[src/rtl/image_buffer_loader_if.sv]
// Byte-stream handshake bundle between the host front end and the image loader:
// rx carries image bytes into the loader, tx returns the tagged result byte.
interface image_buffer_loader_if;
    logic [7:0] rx_data;
    logic       rx_valid;
    logic       rx_ready;
    logic [7:0] tx_data;
    logic       tx_valid;
    logic       tx_ready;

    modport master (
        output rx_data, rx_valid, tx_ready,
        input  rx_ready, tx_data, tx_valid
    );

    modport slave (
        input  rx_data, rx_valid, tx_ready,
        output rx_ready, tx_data, tx_valid
    );
endinterface

[src/rtl/image_buffer_loader.sv]
// Packs a host byte stream into the BNN image vector and returns the class result as a tagged byte.
// Optional feature macro: CHECKSUM_EN (trailing XOR byte validates each image).
module image_buffer_loader #(
    parameter int unsigned IMG_BITS   = 904,
    parameter logic [3:0]  RESULT_TAG = 4'hA
) (
    input  logic                 clk,
    input  logic                 rst_n,
    image_buffer_loader_if.slave bus,
    input  logic                 buffer_clear,
    output logic [IMG_BITS-1:0]  img_out,
    output logic                 img_buffer_full,
    input  logic [3:0]           result_in,
    input  logic                 result_ready,
    output logic [6:0]           fill_count,
    output logic                 overflow_err,
    output logic                 checksum_err
);
    localparam int unsigned NUM_BYTES = IMG_BITS / 8;
    localparam int unsigned IDX_W     = $clog2(IMG_BITS);
    localparam logic [6:0]  LAST_CNT  = 7'(NUM_BYTES - 1);
`ifdef CHECKSUM_EN
    localparam logic [6:0]  FULL_CNT  = 7'(NUM_BYTES);
`endif

    typedef enum logic [1:0] {
        FILL,
        WAIT_RESULT,
        SEND
    } state_e;

    state_e              state_q, state_d;
    logic [IMG_BITS-1:0] img_q, img_d;
    logic [6:0]          fill_count_q, fill_count_d;
    logic                full_q, full_d;
    logic [7:0]          tx_data_q, tx_data_d;
    logic                tx_valid_q, tx_valid_d;
    logic                overflow_err_q, overflow_err_d;
    logic                rx_ready_c;
    logic                rx_fire_c;
    logic [IDX_W-1:0]    byte_base_c;
`ifdef CHECKSUM_EN
    logic [7:0]          xor_q, xor_d;
    logic                checksum_err_q, checksum_err_d;
`endif

    assign rx_ready_c  = (state_q == FILL) && !buffer_clear;
    assign rx_fire_c   = bus.rx_valid && rx_ready_c;
    assign byte_base_c = IDX_W'({fill_count_q, 3'b000});

    // Next-state and registered-output logic; buffer_clear overrides every state.
    always_comb begin
        state_d        = state_q;
        img_d          = img_q;
        fill_count_d   = fill_count_q;
        full_d         = full_q;
        tx_data_d      = tx_data_q;
        tx_valid_d     = tx_valid_q;
        overflow_err_d = 1'b0;
`ifdef CHECKSUM_EN
        xor_d          = xor_q;
        checksum_err_d = 1'b0;
`endif
        if (buffer_clear) begin
            state_d      = FILL;
            fill_count_d = 7'd0;
            full_d       = 1'b0;
            tx_valid_d   = 1'b0;
        end else begin
            case (state_q)
                FILL: begin
                    if (rx_fire_c) begin
`ifdef CHECKSUM_EN
                        // A count of NUM_BYTES means the next byte is the checksum, not image data.
                        if (fill_count_q == FULL_CNT) begin
                            if (bus.rx_data == xor_q) begin
                                state_d = WAIT_RESULT;
                                full_d  = 1'b1;
                            end else begin
                                checksum_err_d = 1'b1;
                                fill_count_d   = 7'd0;
                            end
                        end else begin
                            img_d[byte_base_c +: 8] = bus.rx_data;
                            xor_d        = ((fill_count_q == 7'd0) ? 8'h00 : xor_q) ^ bus.rx_data;
                            fill_count_d = fill_count_q + 7'd1;
                        end
`else
                        img_d[byte_base_c +: 8] = bus.rx_data;
                        fill_count_d = fill_count_q + 7'd1;
                        if (fill_count_q == LAST_CNT) begin
                            state_d = WAIT_RESULT;
                            full_d  = 1'b1;
                        end
`endif
                    end
                end
                WAIT_RESULT: begin
                    overflow_err_d = bus.rx_valid;
                    if (result_ready) begin
                        tx_data_d  = {RESULT_TAG, result_in};
                        tx_valid_d = 1'b1;
                        state_d    = SEND;
                    end
                end
                SEND: begin
                    overflow_err_d = bus.rx_valid;
                    if (tx_valid_q && bus.tx_ready) begin
                        tx_valid_d   = 1'b0;
                        full_d       = 1'b0;
                        fill_count_d = 7'd0;
                        state_d      = FILL;
                    end
                end
                default: begin
                    state_d = FILL;
                end
            endcase
        end
    end

    always_ff @(posedge clk or negedge rst_n) begin
        if (!rst_n) begin
            state_q        <= FILL;
            img_q          <= '0;
            fill_count_q   <= 7'd0;
            full_q         <= 1'b0;
            tx_data_q      <= 8'h00;
            tx_valid_q     <= 1'b0;
            overflow_err_q <= 1'b0;
        end else begin
            state_q        <= state_d;
            img_q          <= img_d;
            fill_count_q   <= fill_count_d;
            full_q         <= full_d;
            tx_data_q      <= tx_data_d;
            tx_valid_q     <= tx_valid_d;
            overflow_err_q <= overflow_err_d;
        end
    end

`ifdef CHECKSUM_EN
    always_ff @(posedge clk or negedge rst_n) begin
        if (!rst_n) begin
            xor_q          <= 8'h00;
            checksum_err_q <= 1'b0;
        end else begin
            xor_q          <= xor_d;
            checksum_err_q <= checksum_err_d;
        end
    end
    assign checksum_err = checksum_err_q;
`else
    assign checksum_err = 1'b0;
`endif

    assign bus.rx_ready    = rx_ready_c;
    assign bus.tx_data     = tx_data_q;
    assign bus.tx_valid    = tx_valid_q;
    assign img_out         = img_q;
    assign img_buffer_full = full_q;
    assign fill_count      = fill_count_q;
    assign overflow_err    = overflow_err_q;
endmodule

[src/flat_wrapper.sv]
// flat-port wrapper written by rule: the top's interface ports become plain ports
module image_buffer_loader_flat 
#(
    parameter int unsigned IMG_BITS   = 904,
    parameter logic [3:0]  RESULT_TAG = 4'hA
)
  (clk, rst_n, buffer_clear, img_out, img_buffer_full, result_in, result_ready, fill_count, overflow_err, checksum_err, bus_rx_data, bus_rx_valid, bus_tx_ready, bus_rx_ready, bus_tx_data, bus_tx_valid);
  image_buffer_loader_if bus_i ();
  input  logic clk;
  input  logic rst_n;
  input  logic buffer_clear;
  output logic [IMG_BITS-1:0] img_out;
  output logic img_buffer_full;
  input  logic [3:0] result_in;
  input  logic result_ready;
  output logic [6:0] fill_count;
  output logic overflow_err;
  output logic checksum_err;
  input wire logic [$bits(bus_i.rx_data)-1:0] bus_rx_data;
  input wire logic [$bits(bus_i.rx_valid)-1:0] bus_rx_valid;
  input wire logic [$bits(bus_i.tx_ready)-1:0] bus_tx_ready;
  output wire logic [$bits(bus_i.rx_ready)-1:0] bus_rx_ready;
  output wire logic [$bits(bus_i.tx_data)-1:0] bus_tx_data;
  output wire logic [$bits(bus_i.tx_valid)-1:0] bus_tx_valid;
  assign bus_i.rx_data = bus_rx_data;
  assign bus_i.rx_valid = bus_rx_valid;
  assign bus_i.tx_ready = bus_tx_ready;
  assign bus_rx_ready = bus_i.rx_ready;
  assign bus_tx_data = bus_i.tx_data;
  assign bus_tx_valid = bus_i.tx_valid;
  image_buffer_loader #(.IMG_BITS(IMG_BITS), .RESULT_TAG(RESULT_TAG)) u_core (.clk(clk), .rst_n(rst_n), .bus(bus_i), .buffer_clear(buffer_clear), .img_out(img_out), .img_buffer_full(img_buffer_full), .result_in(result_in), .result_ready(result_ready), .fill_count(fill_count), .overflow_err(overflow_err), .checksum_err(checksum_err));
endmodule
[config.mk]
export PLATFORM = asap7
export DESIGN_NAME = image_buffer_loader_flat
export DESIGN_NICKNAME = d
export VERILOG_FILES = /design/src/rtl/image_buffer_loader_if.sv /design/src/rtl/image_buffer_loader.sv /design/src/flat_wrapper.sv
export SDC_FILE = /design/constraint.sdc
export NUM_CORES = 1
export LEC_CHECK = 0
export BUFFER_PORTS_ARGS = -buffer_cell BUFx2_ASAP7_75t_R
export CAP_MARGIN = 40
export CORE_MARGIN = 0.5
export CORE_UTILIZATION = 51
export CORNER = BC
export CTS_CLUSTER_DIAMETER = 30
export DETAILED_ROUTE_END_ITERATION = 8
export PLACE_DENSITY = 0.8
export SETUP_SLACK_MARGIN = 2.0
export SLEW_MARGIN = 25
export SYNTH_ARGS = -nofsm -noshare
export SYNTH_HDL_FRONTEND = slang
export SYNTH_SLANG_ARGS = --single-unit
[constraint.sdc]
# times in ps, capacitances in fF
create_clock -name clk -period 220 [get_ports clk]
set_input_delay 11 -clock clk [delete_from_list [all_inputs] [get_ports clk]]
set_output_delay 11 -clock clk [all_outputs]
set_load 0.5 [all_outputs]
==> flow_metrics.py, run 1 <==
metrics = {
    "status": {
        "status": "complete, but fails checks",
        "violations": "negative setup slack",
    },
    "setup_path": {
        "crit_path_cell_trace": "AND5x2 > BUFx6f > XNOR2x2 > BUFx3 > BUFx12f > NAND2x2 > OA21x2",
        "required_ps": 284,
        "start_kind": "register",
        "cp.buffers_inverters": 3,
        "endpoint_kind": "register",
        "cp.arrival_ps": 325,
        "cpPeakStageDelay_ps": 56,
        "cp_top_family": "simple AND/OR/NAND/NOR gates",
        "worstSetupPathType": "register to register",
        "worstPathMaxFanout": 22,
        "crit_slowest_cell": "DFFASRHQNx1",
    },
    "sta": {
        "period_minus_slack_ps": 260.4,
        "drv_slew": 0,
        "worstMarginPinSlew_ps": 126.8,
        "timing.fmax_mhz": 3840,
        "fin_crit_sh_pct": 118.4,
        "slew_headroom_pct": 60.37,
        "rsz0062_at_grt": "true",
        "whs_ps": 4.771,
        "fin_skew_ps": 6.856,
        "setup_tns_ps": -18913,
        "setup_viol": 906,
        "hold_violations": 0,
        "setup_slack_ps": -40.43,
    },
    "synthesis": {
        "synthAdderAreaFrac_pct": 0,
        "synth_cell_types": 45,
        "synth_xor_xnor_area_share_pct": 0.2082,
        "synth_ff_type": "DFFASRHQNx1",
        "synth_compound_area_share_pct": 16.46,
        "ys_seq_area_share_pct": 55.41,
        "synthSimpleGateAreaFrac_pct": 16.79,
        "yosys_warnings": 1,
        "synth-seq-cells": 921,
        "synth_comb_area_leader": "simple AND/OR/NAND/NOR gates",
        "syn_area_per_cell_um2": 0.1422,
        "syn_inst": 4430,
        "syn_area_um2": 630.1,
        "ys_async_sr_fraction_pct": 100.0,
    },
    "floorplanning": {
        "rows": 130,
        "die_area_um2": 1307,
        "fp.dieH_um": 36.15,
        "start_util_pct": 51.15,
        "core_area_um2": 1232,
        "die_w_um": 36.15,
        "io_pins": 942,
    },
    "finish": {
        "final_area_um2": 810.7,
        "nNetsFinal": 6663,
        "synthToLayoutAreaGrowth_pct": 28.65,
        "drive_gt1_share_pct": 33.33,
        "fin_cells": 7008,
        "antenna_cells": 0,
    },
    "routing": {
        "vias_per_cell": 7.604,
        "vias": 53290,
        "final_antenna_net_count": 0,
        "drtPass1Iterations": 5,
        "drtIter0Drc": 1646,
        "avgRoutedWirePerCell_um": 3.124,
        "remaining_drc_errors": 0,
        "routed_wl_um": 21890,
    },
    "pwr": {
        "power_density_nw_per_um2": 13410,
        "peakVddDrop_mv": 7.781,
        "total_power_mw": 10.87,
        "p_leak_nw": 477.1,
    },
    "global_routing": {
        "grt_use_total_pct": 19.33,
        "first_global_vias": 45290,
        "grt_pass1_wl_um": 29990,
        "grt.overflow.total": 0,
        "grt_max_degree": 70,
    },
    "placement": {
        "place_congestion": 0.6354,
        "portBuffers": 938,
        "placed_cell_area_um2": 780.4,
        "hpwl_um": 16740,
        "place_inst": 6817,
    },
    "cts": {
        "cts_made_buffers": 47,
        "clkTransAtPathRegs_ps": 22,
        "cts_tree": "built",
        "clk_latency_ps": 79,
        "htreeDepth": 2,
        "cts_max_path_buffers": 3,
        "cts_root_buf": "BUFx8",
        "cts_num_sinks": 921,
    },
    "run": {
        "max_cap_viol_count": 0,
    },
    "worst_hold_path": {
        "hold_path.class": "input port to asynchronous set/reset pin",
    },
}
==> cells by family after synthesis <==
family	after synthesis
DFF	921
other	2
buffers and inverters	1269
xor gates and xnor gates	8
AOI/OAI and AO/OA	1073
and+or+nand+nor	1157
==> through the flow <==
| step | worst slack, ps | util (%) |
|---|---|---|
| CTS | -26.33 | 65.47 |
| finish | -40.43 | 65.80 |
| detailed placement | -25.20 | 63.34 |
| floorplan | -21.69 | - |
| global placement | -24.00 | 63.34 |
| global route | -37.56 | 65.80 |
==> routing by layer <==
metal / wire length, um / GRT usage (%)
M7: 15 / 0
M2: 6112 / 43.54
M5: 981 / 4.956
M4: 4303 / 8.216
M3: 10440 / 38.82
M6: 40 / 0.1252
==> flip-flops by register name, summed over array words and instances (netlist names) <==
name / count
u_core.state_q: 2
u_core.bus.tx_valid: 1
u_core.bus.tx_data: 5
u_core.overflow_err: 1
u_core.fill_count: 7
u_core.img_buffer_full: 1
u_core.img_out: 904
==> worst register-to-register path, delay by kind of cell (launching register included) <==
family / cells / stage delay (ps)
and+or+nand+nor: 2 / 89
DFF: 1 / 56
buffers and inverters: 3 / 49
xor gates and xnor gates: 1 / 31
AOI/OAI and AO/OA: 1 / 22
==> area by class of cell <==
class / count / area, um2
multi-input combinational: 2243 / 215.5
sequential: 921 / 349.1
fill: 6117 / 421.3
clock buffer: 67 / 17.45
tap: 326 / 9.506
clock inverter: 19 / 2.493
timing repair buffer: 1574 / 135.3
inverter: 934 / 40.94
tie: 924 / 40.42
==> synthesized netlist by cell type, types with 69 or more instances <==
cell type / number / share of area, %
AND2x2: 91 / 1.3
AND3x1: 252 / 3.5
AND4x1: 94 / 1.5
AO21x1: 628 / 8.7
BUFx2: 193 / 2.2
BUFx3: 97 / 1.3
DFFASRHQNx1: 921 / 55
INVx1: 929 / 6.4
NAND2x1: 239 / 3.3
NOR2x1: 300 / 4.2
OA21x2: 317 / 5.1
OR3x1: 69 / 0.96
==> path summary, 6_finish.rpt <==
path | slack (ps) | endpoint | startpoint | cells after the start
setup reg to reg | -40 | u_core.img_out[38] | u_core.fill_count[2] | 7
min in group clk | 9 | u_core.img_out[260] | bus_rx_data[4] | 6
setup / recovery | -40 | u_core.img_out[38] | u_core.fill_count[2] | 7
hold reg to reg | 39 | u_core.img_out[353] | u_core.img_out[353] | 1
max in group asynchronous | 85 | u_core.img_out[677] | rst_n | 7
hold / removal | 5 | u_core.img_out[884] | rst_n | 5
==> cells in the final DEF, fill, tap and decap left out, drive strengths merged, types with 49 or more instances in the layout <==
cell       instances
NAND2            253
AOI21             51
AO21             666
DFFASRHQN        921
OA21             317
BUF             1641
TIEHI            921
OR3               71
INV              950
NOR2             302
AND4              96
AND2              93
OR4               49
AND3             256
==> what timing repair did <==
item,4_1_cts,5_1_grt
endpoints found under the hold margin,934,0
hold buffers,71,0
setup buffers,4,23
gates cloned,0,8
resized for setup,19,33
pin swaps,5,35
endpoints found under the setup margin,897,909
==> power breakdown <==
group	internal [mW]	total, mW	switching [mW]
clock	2.28	4.58	2.30
combinational	0.650	1.67	1.02
sequential	4.52	4.62	0.0965
Power figures use the tool's default switching activity.
==> inputs of run 2 (changes only) <==
--- a/config.mk
+++ b/config.mk
@@ -12,6 +12,7 @@
 export CORNER = BC
 export CTS_CLUSTER_DIAMETER = 30
 export DETAILED_ROUTE_END_ITERATION = 8
+export HOLD_SLACK_MARGIN = 15.0
 export PLACE_DENSITY = 0.8
 export SETUP_SLACK_MARGIN = 2.0
 export SLEW_MARGIN = 25
==> run 2 against run 1 <==
Against the previous run: the run still ends with negative setup slack unresolved; utilization up 0.12 points; register-to-register slack about the same; die area unchanged; total power up 0.10%; maximum frequency up 0.34%; flip-flop and latch count unchanged; hold slack better by 18 ps; non-clock buffer count up 23; cell area up 0.18%; critical path depth up 1; global-route usage up 0.072 points.
==> flow_metrics.py, run 2 (synthesis results as in run 1) <==
metrics = {
    "floorplanning": {
        "core_area_um2": 1232,
        "io_pins": 942,
        "start_util_pct": 51.15,
        "die_area_um2": 1307,
        "rows": 130,
        "fp.dieH_um": 36.15,
        "die_w_um": 36.15,
    },
    "setup_path": {
        "endpoint_kind": "register",
        "rr_worst_depth": 8,
        "start_kind": "register",
        "worstPathMaxFanout": 8,
        "cp.arrival_ps": 322,
        "worstSetupPathType": "register to register",
        "required_ps": 282,
    },
    "global_routing": {
        "first_global_vias": 45370,
        "grt_max_degree": 70,
        "grt_use_total_pct": 19.40,
        "grt_pass1_wl_um": 30090,
        "grt.overflow.total": 0,
    },
    "finish": {
        "fin_cells": 7030,
        "final_cell_mix": "BUFx2, INVx1, DFFASRHQNx1, TIEHIx1, AO21x1",
        "synthToLayoutAreaGrowth_pct": 28.88,
        "nNetsFinal": 6685,
        "largest_register_ffs": 904,
        "final_area_um2": 812.1,
        "final_common_cell": "BUFx2",
        "nFillCells": 6117,
        "antenna_cells": 0,
        "drive_gt1_share_pct": 33.52,
    },
    "cts": {
        "cts_tree": "built",
        "cts_max_path_buffers": 3,
        "cts_num_sinks": 921,
        "clkTransAtPathRegs_ps": 19,
        "cts_made_buffers": 47,
        "clk_latency_ps": 80,
        "htreeDepth": 2,
        "cts_root_buf": "BUFx8",
    },
    "pwr": {
        "p_leak_nw": 477.8,
        "seqPwrFrac_pct": 42.4,
        "power_density_nw_per_um2": 13400,
        "p_int_mw": 7.459,
        "power.combinational.fraction_pct": 15.4,
        "peakVddDrop_mv": 7.803,
        "clkPwrFrac_pct": 42.2,
        "swShare_pct": 31.44,
        "p_switching_mw": 3.420,
    },
    "placement": {
        "placed_cell_area_um2": 780.4,
        "place_congestion": 0.6354,
        "place_inst": 6817,
        "portBuffers": 938,
        "hpwl_um": 16740,
    },
    "worst_hold_path": {
        "hold_path_depth": 6,
        "hold_path.class": "input port to register",
    },
    "sta": {
        "rsz0062_at_grt": "true",
        "setup_viol": 908,
        "worstMarginPinSlew_ps": 152.3,
        "whs_ps": 22.90,
        "drv_slew": 0,
        "fin_skew_ps": 7.456,
        "hold_violations": 0,
        "setup_slack_ps": -39.54,
        "fin_crit_sh_pct": 118.0,
        "timing.fmax_mhz": 3853,
        "period_minus_slack_ps": 259.5,
        "slew_headroom_pct": 52.41,
    },
    "routing": {
        "final_antenna_net_count": 0,
        "vias_per_cell": 7.577,
        "avgRoutedWirePerCell_um": 3.112,
        "routed_wl_um": 21880,
        "drtIter0Drc": 1604,
        "drtPass1Iterations": 5,
        "vias": 53260,
        "remaining_drc_errors": 0,
    },
    "status": {
        "status": "complete, but fails checks",
        "violations": "negative setup slack",
    },
    "run": {
        "max_cap_viol_count": 0,
    },
}
## run 2: cell count changes in the layout (fill, tap and decap cells not counted), moves of 2 or more
cell,change
BUFx2,+23
AND2x2,+2
AND2x4,-2
BUFx6f,-2
## run 2: per-stage QoR
step | total power [mW] | setup WS (ps) | TNS [ps] | utilization (%)
global placement | 6.278 | -24.00 | -8737 | 63.34
CTS | 10.78 | -26.33 | -12576 | 65.60
finish | 10.88 | -39.54 | -20865 | 65.92
global route | 11.07 | -36.80 | -21097 | 65.92
floorplan | 5.600 | -21.69 | -1915 | -
detailed placement | 6.292 | -25.20 | -10088 | 63.34
## run 2: cell type report
cell class	count	area, um2	area share (%)
tie cells	924	40.42	4.977
clock buffers	67	17.45	2.149
clock inverters	19	2.493	0.3070
multi-input cells	2242	215.2	26.49
inverters	934	40.94	5.041
flip-flops and latches	921	349.1	42.99
repair buffers	1597	137.0	16.87
well taps	326	9.506	1.171
## run 2: path summary, 6_finish.rpt
kind	startpoint	to	slack [ps]
worst max-delay path	u_core.fill_count[1]	u_core.img_out[191]	-40
worst min-delay path	bus_rx_data[4]	u_core.img_out[92]	23
worst max register to register	u_core.fill_count[1]	u_core.img_out[191]	-40
worst min register to register	u_core.img_out[353]	u_core.img_out[353]	39
max in group asynchronous	rst_n	u_core.img_out[549]	72
min in group asynchronous	rst_n	u_core.img_out[143]	30
## run 2: layer usage
| metal | global-route usage [%] | routed length, um |
|---|---|---|
| M7 | 0 | 0 |
| M2 | 43.48 | 6073 |
| M5 | 4.968 | 990 |
| M4 | 8.412 | 4305 |
| M6 | 0.1252 | 40 |
| M3 | 39.02 | 10470 |
## run 2: power by group through the flow
stage	clock [mW]	sequential (mW)	combinational, mW
after detailed placement	0	4.73	1.56
after global placement	0	4.73	1.55
after floorplan	0	4.71	0.885
after global routing	4.72	4.62	1.73
after CTS	4.55	4.62	1.61
final	4.59	4.62	1.68
## run 2: timing repair
action                                 4_1_cts  5_1_grt
resized for setup                           19       28
endpoints found under the hold margin     1435        1
hold buffers                                94        1
setup endpoints to repair                  897      910
setup buffers                                4       24
cloned                                       0        5
pin swaps                                    5       37
## run 2: critical path, cell delays in order, from the launching register on
cell         delay [ps]
DFFASRHQNx1          56
AND5x2               33
BUFx6f               14
NAND2x1              22
AOI221x1             33
BUFx6f               24
BUFx3                20
NAND2x2              16
AO21x2               19
